`src/rtl/p2_counter_ctrl.sv`:
```
// Sequencing controller for an 8-bit loadable counter register: clear, load, timed increments, wrap detect.
// Optional build macro P2_CTRL_AUTORELOAD_EN: after each wrap, reload the captured value and keep running.
module p2_counter_ctrl #(
    parameter int WIDTH    = 8,
    parameter int TICK_DIV = 4
) (
    input  logic             clk,
    input  logic             rst,
    input  logic             start,
    input  logic             abort,
    input  logic [WIDTH-1:0] init_val,
    input  logic             co,
    output logic             inz,
    output logic             inc,
    output logic             ld,
    output logic [WIDTH-1:0] ld_val,
    output logic             busy,
    output logic             done,
    output logic [WIDTH:0]   inc_count
);

    // state | meaning
    // IDLE  | waiting for start
    // CLEAR | inz strobe to the register
    // LOAD  | ld strobe with captured start value
    // RUN   | prescaled increment pulses until wrap
    // DONE  | one-cycle completion pulse
    typedef enum logic [2:0] {IDLE, CLEAR, LOAD, RUN, DONE} state_t;

    localparam int              PW       = (TICK_DIV > 1) ? $clog2(TICK_DIV) : 1;
    localparam logic [PW-1:0]   PRE_LAST = PW'(TICK_DIV - 1);
    localparam logic [WIDTH:0]  CNT_MAX  = {1'b1, {WIDTH{1'b0}}};

    state_t        state;
    logic [PW-1:0] presc;

    assign inz  = (state == CLEAR);
    assign ld   = (state == LOAD);
    assign done = (state == DONE);
    assign inc  = (state == RUN) && (presc == PRE_LAST);
`ifdef P2_CTRL_AUTORELOAD_EN
    assign busy = (state != IDLE);
`else
    assign busy = (state == CLEAR) || (state == LOAD) || (state == RUN);
`endif

    always_ff @(posedge clk or posedge rst) begin
        if (rst) begin
            state     <= IDLE;
            presc     <= '0;
            ld_val    <= '0;
            inc_count <= '0;
        end else begin
            // inc is already on the register's pins, so it is counted even if abort lands with it
            if (inc && (inc_count != CNT_MAX))
                inc_count <= inc_count + 1'b1;
            if (abort) begin
                state <= IDLE;
            end else begin
                case (state)
                    IDLE: begin
                        if (start) begin
                            ld_val    <= init_val;
                            inc_count <= '0;
                            state     <= CLEAR;
                        end
                    end
                    CLEAR: state <= LOAD;
                    LOAD: begin
                        presc <= '0;
                        state <= RUN;
                    end
                    RUN: begin
                        presc <= (presc == PRE_LAST) ? '0 : presc + 1'b1;
                        if (inc && co)
                            state <= DONE;
                    end
                    DONE: begin
`ifdef P2_CTRL_AUTORELOAD_EN
                        inc_count <= '0;
                        state     <= LOAD;
`else
                        state     <= IDLE;
`endif
                    end
                    default: state <= IDLE;
                endcase
            end
        end
    end

endmodule

```
`config.mk`:
```
export PLATFORM = asap7
export DESIGN_NAME = p2_counter_ctrl
export DESIGN_NICKNAME = d
export VERILOG_FILES = /design/src/rtl/p2_counter_ctrl.sv
export SDC_FILE = /design/constraint.sdc
export NUM_CORES = 1
export LEC_CHECK = 0
export ABC_AREA = 1
export CORE_ASPECT_RATIO = 0.8
export CORE_MARGIN = 2
export CORE_UTILIZATION = 60
export CORNER = WC
export DETAILED_ROUTE_END_ITERATION = 8
export DONT_BUFFER_PORTS = 1
export HOLD_SLACK_MARGIN = 5.0
export PLACE_DENSITY = 0.86
export SLEW_MARGIN = 0
export SYNTH_ARGS = -nofsm -noshare
export SYNTH_HDL_FRONTEND = slang
export SYNTH_SLANG_ARGS = --single-unit
```
`constraint.sdc`:
```
# times in ps, capacitances in fF
create_clock -name clk -period 1107 [get_ports clk]
set_clock_uncertainty 15 [all_clocks]
set_input_delay 0 -clock clk [delete_from_list [all_inputs] [get_ports clk]]
set_output_delay 0 -clock clk [all_outputs]
set_load 5 [all_outputs]
```
## Word level (Yosys, flattened, before mapping)

Index checks and enable logic that the tools add are counted.

| storage, ports and cells | value |
|---|---|
| register bits | 22 |
| input bits | 13 |
| output and inout bits | 22 |
| word-level logic and storage cells | 35 |

| cells by class | value |
|---|---|
| add/sub/neg operators | 2 |
| equal/unequal tests | 8 |
| multiplexer cells | 10 |
| bitwise logic cells | 1 |
| reductions and logical operators | 10 |

Operators by type and width:

| cell | count |
|---|---|
| 9-bit 2-to-1 mux | 4 |
| 3-bit one-hot mux with 4 select lines | 1 |
| 9-bit by 1-bit adder with 9-bit output, second input constant | 1 |
| 3-bit 2-to-1 mux | 3 |
| 9-bit != test, second input constant | 1 |
| 3-bit by 2-bit equality test with 1-bit output, second input constant | 2 |
| 2-bit one-hot mux with 2 select lines | 1 |
| 2-bit AND reduction | 2 |
| 3-bit by 1-bit equality test with 1-bit output, second input constant | 1 |
| 3-bit equality test, second input constant | 1 |
| 1-bit logical AND | 3 |
| 3-bit zero test | 1 |
| 3-bit by 2-bit != test with 1-bit output, second input constant | 1 |
| 3-bit != test, second input constant | 1 |
| 3-bit AND reduction | 1 |
| 2-bit by 1-bit adder with 2-bit output, second input constant | 1 |
| 2-bit equality test, second input constant | 1 |
| 1-bit logical OR | 2 |
| 2-bit 2-to-1 mux | 1 |
| 2-bit nonzero test | 1 |
| 1-bit NOT | 1 |

## Depth between registers and ports, before layout

Gate-level depths: netlist of run 1.

| depth | value |
|---|---|
| word-level depth | 7 |
| depth in mapped cells | 8 |
| mapped depth without buffers | 8 |

## Least setup slack after synthesis of run 1

Ideal clock, no wire load.

| path | value |
|---|---|
| path type | register to register |
| start | register state[0] |
| end | register inc_count[1] |
| setup time | 33.1 ps |
| arrival time | 340.8 ps |
| required time | 1058.9 ps |
| setup slack | 718.1 ps |
| stages on the path, launching flop included | 7 |
| buffers on the path | 0 |
| clock period less this slack | 388.9 ps |
| path through | DFFASRHQNx1 > NOR3x2 > NAND2x2 > INVx4 > NAND2x1 > AND2x2 > AND2x4 |

| between the ends | value |
|---|---|
| word-level cells in the longest chain between the ends | 7 |
| elaborated cells between the ends (all ways) | 8 |
| those cells by class | eq/ne: 1; mux: 4; reduce/logical: 3 |

Ends and longest elaborated chain:

| element | line | source |
|---|---|---|
| start, declared | 34 | `state_t state;` |
| start signal, assigned | 49 | `state <= IDLE;` |
| start signal, assigned | 58 | `state <= IDLE;` |
| start signal, assigned | 65 | `state <= CLEAR;` |
| 3-bit by 2-bit equality test with 1-bit output * | 40 | `assign inc = (state == RUN) && (presc == PRE_LAST);` |
| 1-bit logical AND * | 40 |  |
| via inc | 14 | `output logic inc,` |
| 1-bit logical AND * | 55 | `if (inc && (inc_count != CNT_MAX))` |
| 9-bit 2-to-1 mux * | 55 |  |
| 9-bit 2-to-1 mux | 62 | `if (start) begin` |
| 9-bit 2-to-1 mux | 60 | `case (state)` |
| 9-bit 2-to-1 mux * | 57 | `if (abort) begin` |
| end signal, assigned | 56 | `inc_count <= inc_count + 1'b1;` |
| end, declared | 19 | `output logic [WIDTH:0] inc_count` |

Mark *: on every way through the listed nets, which the timed path passes. The rest lies on a longest branch.
A chain may end at the register's enable or synchronous reset.

## Final worst setup path of run 1

| path | value |
|---|---|
| start | register state[0] |
| end | register inc_count[7] |

| between the ends | value |
|---|---|
| word-level cells in the longest chain between the ends | 7 |
| elaborated cells between the ends (all ways) | 8 |
| those cells by class | eq/ne: 1; mux: 4; reduce/logical: 3 |

Ends and longest elaborated chain:

| element | line |
|---|---|
| 3-bit by 2-bit equality test with 1-bit output | 40 |
| 1-bit logical AND | 40 |
| 1-bit logical AND | 55 |
| 9-bit 2-to-1 mux | 55 |
| 9-bit 2-to-1 mux | 62 |
| 9-bit 2-to-1 mux | 60 |
| 9-bit 2-to-1 mux * | 57 |

Every way passes the cells marked *; elsewhere a longest branch is shown, timed or not.

==> flow_metrics.py, run 1 <==
metrics = {
    "clock_network": {
        "htreeDepth": 1,
        "postCtsResizedCells": 0,
        "cts_tree": "built",
        "clkLatencyLatePin_ps": 73,
        "cts_num_sinks": 22,
        "cts_hold_buf": 48,
        "clockBufferDepth": 2,
        "numCtsBuffers": 3,
        "postCtsSetupBuffers": 0,
        "root_buffer": "BUFx2",
        "clk_pin_slew_ps": 60,
    },
    "setup_path": {
        "startpoint": "state[0]",
        "rr_worst_depth": 7,
        "crit_path_start_kind": "flip-flop",
        "crit_fanout": 14,
        "crit_required_ps": 1141,
        "endpoint_kind": "flip-flop",
        "r2r-start": "state[0]",
        "timing.rr.end": "inc_count[7]",
        "path_class": "flip-flop to flip-flop",
        "worstPathArrival_ps": 495,
        "reg2reg_slack_ps": 646,
    },
    "layout": {
        "final_cell_mix": "BUFx2, INVx1, DFFASRHQNx1, TIEHIx1, AO21x1",
        "final_area_um2": 24.5,
        "layout_commonest_cell": "BUFx2",
        "drive_above_1_share": 0.368,
        "num_antenna_cells": 0,
        "nets": 226,
        "area_delta_synth_final_pct": 30.4,
    },
    "pwr": {
        "power_uw": 60.1,
        "p_per_area_nw_per_um2": 2450,
        "ir_drop_uv": 855,
        "p_leak_uw": 0.254,
    },
    "global_route": {
        "grt_use_total": 0.0660,
        "grt-ovfl-total": 0,
        "grt_max_degree": 23,
        "grt_pass1_wl_um": 747,
        "grt_pass1_vias": 1418,
    },
    "timing": {
        "worst_pin_slew_ps": 146,
        "tns_ps": 0,
        "slew_headroom": 0.544,
        "setup_violations": 0,
        "hold_viol_final": 0,
        "timing.fmax_mhz": 2170,
        "finalCritPeriodShare": 0.416,
        "rsz0062_at_grt": "false",
        "whs_ps": 9.56,
        "slew_viol_final": 0,
        "final.min_clock_period_ps": 461,
        "fin_ws_ps": 646,
    },
    "die": {
        "die_h_um": 9.01,
        "die-area_um2": 92.4,
        "io_pins": 35,
        "core_area_um2": 28.3,
        "rows": 17,
        "fp.dieW_um": 10.3,
        "start_util": 0.665,
    },
    "detailed_routing": {
        "wirelength_um": 476,
        "detail_route.wl_per_cell_um": 1.93,
        "drc": 0,
        "vias_per_cell": 6.22,
        "vias": 1530,
        "drt-pass1-iter-count": 2,
        "ant_nets": 0,
        "drtIter0Drc": 21,
    },
    "logic_synthesis": {
        "synth_seq_cells": 22,
        "synthDistinctLibCells": 25,
        "synth_seq_area_share": 0.444,
        "ys_warn_count": 1,
        "avgSynthCellArea_um2": 0.135,
        "synth_cells": 139,
        "syn_area_um2": 18.8,
    },
    "placement": {
        "place_congestion": 0.534,
        "post-place-ws_ps": 664,
        "dpl_cell_area_um2": 20.5,
        "dp_hpwl_um": 303,
        "io_buffers": 0,
    },
    "run": {
        "max_cap_viol_count": 0,
    },
    "status": {
        "run_status": "completed",
    },
    "worst_hold_path": {
        "hold_path.class": "primary input to async pin",
    },
}
==> critical path, stage by stage, from the launching register on <==
cell,delay (ps)
DFFASRHQNx1,151
NAND2x2,53
NOR2x2,48
NAND2x2,67
INVx3,31
NOR2x1,25
OAI21x1,25
NOR2x2,16
==> state kept, by name, indices dropped and copies added (netlist names) <==
register / count
ld_val: 8
inc_count: 9
state: 3
presc: 2
==> area by class of cell <==
class	instances	area (µm²)
clock buffer	4	0.394
fill	98	3.75
inverter	31	1.46
multi-input combinational	83	8.72
sequential	22	8.34
tap	34	0.991
tie	22	0.962
timing repair buffer	50	3.65
==> worst max-delay path by stage <==
stage	to	slack, ps	cells past startpoint
2_1_floorplan	inc_count[1]	718	6
3_3_place_gp	inc_count[7]	676	7
3_5_place_dp	inc_count[0]	664	6
4_1_cts	inc_count[7]	656	7
5_1_grt	inc_count[7]	638	7
6_report	inc_count[7]	646	7
==> synth_stat cells <==
| cell | count | area [µm²] |
|---|---|---|
| INVx4 | 1 | 0.0875 |
| NOR3x2 | 1 | 0.292 |
| AND2x4 | 1 | 0.146 |
| AND4x1 | 1 | 0.102 |
| INVx3 | 1 | 0.0729 |
| BUFx3 | 1 | 0.0875 |
| OR3x1 | 1 | 0.0875 |
| NAND3x2 | 1 | 0.292 |
| NOR2x2 | 3 | 0.437 |
| NAND2x1 | 12 | 1.05 |
| NAND2x2 | 3 | 0.437 |
| AND2x2 | 7 | 0.612 |
| AOI21x1 | 3 | 0.350 |
| BUFx6f | 1 | 0.146 |
| OA21x2 | 4 | 0.408 |
| NOR2x1 | 11 | 0.962 |
| INVx1 | 27 | 1.18 |
| DFFASRHQNx1 | 22 | 8.34 |
| OAI21x1 | 6 | 0.700 |
| NOR3x1 | 3 | 0.481 |
| AOI211x1 | 1 | 0.175 |
| AND3x1 | 11 | 0.962 |
| AO21x1 | 14 | 1.22 |
| INVx2 | 2 | 0.117 |
| TIEHIx1 | 1 | 0.0437 |
==> report_power, final <==
part / switching, µW / internal [µW]
clock network: 5.81 / 4.57
registers: 3.31 / 19.5
logic: 16.8 / 9.93
==> cell families (layout without fill, tap and decap cells) <==
group,after synthesis,count (layout),synth area share
compound gates,28,28,0.152
buf+inv,33,85,0.0900
flops,22,22,0.444
other cells,1,22,0.00233
simple gates,55,55,0.312
==> through the flow <==
stage / std cells / util
final: 246 / 0.867
after CTS: 245 / 0.865
after global placement: 193 / 0.727
after detailed placement: 193 / 0.727
after floorplan: 160 / -
after global routing: 246 / 0.867
==> metal layers <==
layer	vias up	track usage	routed length, µm
M7	-	0	0
M6	0	0	0
M5	0	0.0273	33
M2	814	0.130	139
M1	552	-	-
M3	136	0.133	232
M4	28	0.0329	70
(Power assumes the default switching activity.)
==> run 2, diff against run 1 <==
==> constraint.sdc (replaced) <==
# times in ps, capacitances in fF
create_clock -name clk -period 470 [get_ports clk]
set_clock_uncertainty 15 [all_clocks]
set_input_delay 0 -clock clk [delete_from_list [all_inputs] [get_ports clk]]
set_output_delay 0 -clock clk [all_outputs]
set_load 5 [all_outputs]
==> flow_metrics.py, run 2 (synthesized netlist as in run 1, its figures left out) <==
metrics = {
    "layout": {
        "final_area_um2": 24.7,
        "num_antenna_cells": 0,
        "area_delta_synth_final_pct": 31.2,
        "layout_commonest_cell": "BUFx2",
        "drive_above_1_share": 0.374,
        "regMostFlops": "inc_count",
        "nets": 228,
        "final_cell_mix": "BUFx2, INVx1, DFFASRHQNx1, TIEHIx1, AO21x1",
        "seq_area_um2": 8.34,
        "multiInputGateArea_um2": 8.72,
        "nFillCells": 100,
        "largest_reg_flops": 9,
        "final_cells": 248,
        "largest_registers": "inc_count (9), ld_val (8), state (3)",
    },
    "worst_hold_path": {
        "hold_start": "abort",
        "hold_path.class": "primary input to flip-flop",
    },
    "clock_network": {
        "postCtsResizedCells": 0,
        "htreeDepth": 1,
        "clk_pin_slew_ps": 57,
        "clockBufferDepth": 2,
        "numCtsBuffers": 3,
        "clkLatencyLatePin_ps": 72,
        "root_buffer": "BUFx2",
        "cts_tree": "built",
        "cts_num_sinks": 22,
    },
    "die": {
        "rows": 17,
        "die-area_um2": 92.4,
        "io_pins": 35,
        "start_util": 0.665,
        "core_area_um2": 28.3,
        "die_h_um": 9.01,
        "fp.dieW_um": 10.3,
    },
    "detailed_routing": {
        "drt-pass1-iter-count": 2,
        "m2_length_um": 129,
        "wl_m4_um": 70,
        "wirelength_um": 492,
        "wl_m3_um": 269,
        "detail_route.wl_per_cell_um": 1.98,
        "vias_per_cell": 6.30,
        "ant_nets": 0,
        "vias": 1562,
        "drc": 0,
        "drtIter0Drc": 32,
    },
    "timing": {
        "hold_viol_final": 0,
        "timing.fmax_mhz": 2220,
        "worst_pin_slew_ps": 151,
        "rsz0062_at_grt": "false",
        "finalCritPeriodShare": 0.959,
        "slew_viol_final": 0,
        "setup_violations": 0,
        "fin_ws_ps": 19.5,
        "final.min_clock_period_ps": 451,
        "slew_headroom": 0.528,
        "tns_ps": 0,
        "whs_ps": 10.1,
    },
    "placement": {
        "dp_hpwl_um": 301,
        "io_buffers": 0,
        "dpl_cell_area_um2": 20.6,
        "placed_cells": 194,
        "post-place-ws_ps": 44.9,
        "place_congestion": 0.521,
    },
    "setup_path": {
        "crit_fanout": 10,
        "crit_path_start_kind": "flip-flop",
        "endpoint_kind": "flip-flop",
        "worstPathArrival_ps": 482,
        "crit_required_ps": 501,
        "r2r-start": "state[2]",
        "path_class": "flip-flop to flip-flop",
        "startpoint": "state[2]",
    },
    "global_route": {
        "grt_use_total": 0.0665,
        "grt_max_degree": 23,
        "grt-ovfl-total": 0,
        "grt_pass1_wl_um": 763,
        "grt_pass1_vias": 1498,
    },
    "pwr": {
        "p_per_area_nw_per_um2": 5690,
        "p_leak_uw": 0.255,
        "ir_drop_uv": 1710,
    },
    "status": {
        "run_status": "completed",
    },
    "run": {
        "max_cap_viol_count": 0,
    },
}
[run 2: final timing paths]
path                                 to  slack, ps  cells after the start
min                            presc[0]         10                      6
min in group asynchronous     ld_val[3]         10                      5
min reg2reg                    presc[0]         80                      1
max                        inc_count[7]         19                      8
max reg2reg                inc_count[7]         19                      8
max in group asynchronous  inc_count[2]        386                      5
[run 2: power by group]
group	total (µW)	switching, µW	leakage (µW)	internal (µW)
Combinational	63.3	40.1	0.204	23.1
Sequential	53.2	7.32	0.0455	45.8
Clock	23.8	13.0	0.00613	10.7
Total	140	60.4	0.255	79.7
[run 2: metrics by stage]
| step | power (µW) | utilization |
|---|---|---|
| finish | 140 | 0.873 |
| global route | 145 | 0.873 |
| CTS | 138 | 0.867 |
| detailed placement | 104 | 0.730 |
| global placement | 103 | 0.730 |
| floorplan | 99.7 | - |
[run 2: layer usage]
layer / part of all wire / global-route usage / vias to the layer above
M7: 0 / 0 / -
M6: 0 / 0 / 0
M5: 0.045 / 0.0166 / 0
M4: 0.14 / 0.0334 / 26
M3: 0.55 / 0.153 / 167
M2: 0.26 / 0.118 / 813
M1: - / - / 556
[run 2: repair_timing]
action,in CTS,in global routing
setup buffers,0,2
endpoints found under the hold margin,44,0
hold buffers,48,0
endpoints found under the setup margin,0,1
[run 2: final cells by class]
cell class,count,share of cell area
multi-input cells,83,0.354
flip-flops and latches,22,0.338
repair buffers,52,0.154
inverters,31,0.0591
well taps,34,0.0402
tie cells,22,0.0390
clock buffers,4,0.0160
[run 2: critical path, cell delays in order (launching register included)]
cell         delay (ps)
DFFASRHQNx1         132
NAND2x1              55
NOR2x2               48
NAND2x2              30
BUFx2                51
INVx3                24
NOR2x1               22
OAI21x1              27
NOR2x2               19
==> run 3, diff against run 2 <==
==> constraint.sdc (replaced) <==
# times in ps, capacitances in fF
create_clock -name clk -period 570 [get_ports clk]
set_clock_uncertainty 15 [all_clocks]
set_input_delay 0 -clock clk [delete_from_list [all_inputs] [get_ports clk]]
set_output_delay 0 -clock clk [all_outputs]
set_load 5 [all_outputs]
==> flow_metrics.py, run 3 (synthesized netlist as in run 1, its figures left out) <==
metrics = {
    "global_route": {
        "grt_pass1_vias": 1423,
        "use_m4": 0.0361,
        "top_usage_layer": "M3",
        "use_m2": 0.124,
        "grt_pass1_wl_um": 759,
        "grt_use_m3": 0.139,
        "grt_use_total": 0.0674,
        "grt-ovfl-total": 0,
        "grt_max_degree": 23,
    },
    "die": {
        "io_pins": 35,
        "die-area_um2": 92.4,
        "start_util": 0.665,
        "core_area_um2": 28.3,
        "die_h_um": 9.01,
        "rows": 17,
        "fp.dieW_um": 10.3,
    },
    "clock_network": {
        "numCtsBuffers": 3,
        "clkLatencyLatePin_ps": 74,
        "root_buffer": "BUFx2",
        "clockBufferDepth": 2,
        "htreeDepth": 1,
        "cts_num_sinks": 22,
        "clk_pin_slew_ps": 57,
        "cts_tree": "built",
        "postCtsSetupBuffers": 0,
    },
    "timing": {
        "setup_violations": 0,
        "final.min_clock_period_ps": 465,
        "finalCritPeriodShare": 0.815,
        "rsz0062_at_grt": "false",
        "worst_pin_slew_ps": 148,
        "timing.fmax_mhz": 2150,
        "tns_ps": 0,
        "hold_viol_final": 0,
        "slew_headroom": 0.537,
        "slew_viol_final": 0,
    },
    "detailed_routing": {
        "vias": 1563,
        "drc": 0,
        "wirelength_um": 480,
        "vias_per_cell": 6.35,
        "ant_nets": 0,
        "detail_route.wl_per_cell_um": 1.95,
        "drt-pass1-iter-count": 3,
        "drtIter0Drc": 38,
    },
    "setup_path": {
        "worstPathArrival_ps": 498,
        "path_buf_inv": 1,
        "critPathCapture": "inc_count[7]",
        "crit_required_ps": 603,
        "endpoint_kind": "flip-flop",
        "reg2reg_slack_ps": 105,
        "cp_slowest_cell": "DFFASRHQNx1",
        "crit_path_start_kind": "flip-flop",
        "path_class": "flip-flop to flip-flop",
        "crit_fanout": 14,
        "cp_num_cells": 7,
        "startpoint": "state[0]",
        "cp_cell_sequence": "NAND2x2 > NOR2x2 > NAND2x2 > INVx3 > NOR2x1 > OAI21x1 > NOR2x2",
        "timing.rr.end": "inc_count[7]",
        "rr_worst_depth": 7,
        "cp_top_family": "simple AND/OR/NAND/NOR gates",
        "r2r-start": "state[0]",
        "cp_slowest_stage_delay_ps": 150,
    },
    "layout": {
        "final_cell_mix": "BUFx2, INVx1, DFFASRHQNx1, TIEHIx1, AO21x1",
        "final_area_um2": 24.5,
        "layout_commonest_cell": "BUFx2",
        "regMostFlops": "inc_count",
        "nets": 226,
        "drive_above_1_share": 0.368,
        "area_delta_synth_final_pct": 30.4,
        "largest_reg_flops": 9,
        "largest_registers": "inc_count (9), ld_val (8), state (3)",
        "num_antenna_cells": 0,
    },
    "placement": {
        "dp_hpwl_um": 303,
        "place_congestion": 0.533,
        "io_buffers": 0,
        "dpl_cell_area_um2": 20.5,
    },
    "run": {
        "max_cap_viol_count": 0,
    },
    "status": {
        "run_status": "completed",
    },
    "pwr": {
        "p_leak_uw": 0.254,
        "ir_drop_uv": 1830,
        "p_per_area_nw_per_um2": 4760,
    },
    "worst_hold_path": {
        "hold_path.class": "primary input to async pin",
    },
}
[run 3: changes by cell type in the layout (fill, tap and decap cells not counted)]
cell   delta
BUFx2     -2
[run 3: layer usage]
layer	up-vias	wire, µm
M5	0	33
M1	552	-
M7	-	0
M2	811	133
M6	0	0
M3	166	242
M4	34	72
[run 3: per-stage QoR]
step / hold slack [ps] / std cells / setup slack (ps) / power [µW] / utilization
after floorplan: 8.80 / 160 / 181 / 82.2 / -
after global placement: 12.4 / 193 / 139 / 85.0 / 0.727
after detailed placement: 12.9 / 193 / 127 / 85.9 / 0.727
after CTS: 5.69 / 244 / 121 / 115 / 0.862
after global routing: 9.69 / 246 / 97.0 / 120 / 0.867
final: 10.8 / 246 / 105 / 117 / 0.867
[run 3: area by class of cell]
class | instances | area (µm²)
Tap cell | 34 | 0.991
Multi-Input combinational cell | 83 | 8.72
Tie cell | 22 | 0.962
Sequential cell | 22 | 8.34
Inverter | 31 | 1.46
Fill cell | 105 | 3.75
Timing Repair Buffer | 50 | 3.65
Clock buffer | 4 | 0.394
[run 3: worst min path at each step]
stage / end / from / cells after the start
5_1_grt: inc_count[7] / rst / 5
4_1_cts: ld_val[6] / init_val[6] / 5
3_5_place_dp: state[2] / co / 2
6_report: inc_count[7] / rst / 5
3_3_place_gp: state[2] / co / 2
2_1_floorplan: state[2] / co / 2
[run 3: tightest hold or removal path: stages]
cell and delay (ps):
BUFx2 24, INVx1 10, BUFx2 23, BUFx2 25, BUFx2 75
[run 3: report_power, final]
group          leakage (µW)  internal (µW)  total (µW)  switching [µW]
logic                 0.202           19.3        52.9            33.4
clock network       0.00613           8.86        19.7            10.8
registers            0.0455           37.8        44.2            6.36
total                 0.254           66.0         117            50.6
[run 3: what timing repair did]
item                                   in CTS  in global routing
gates resized for setup                     0                  0
endpoints found under the hold margin      44                  2
hold buffers                               47                  2
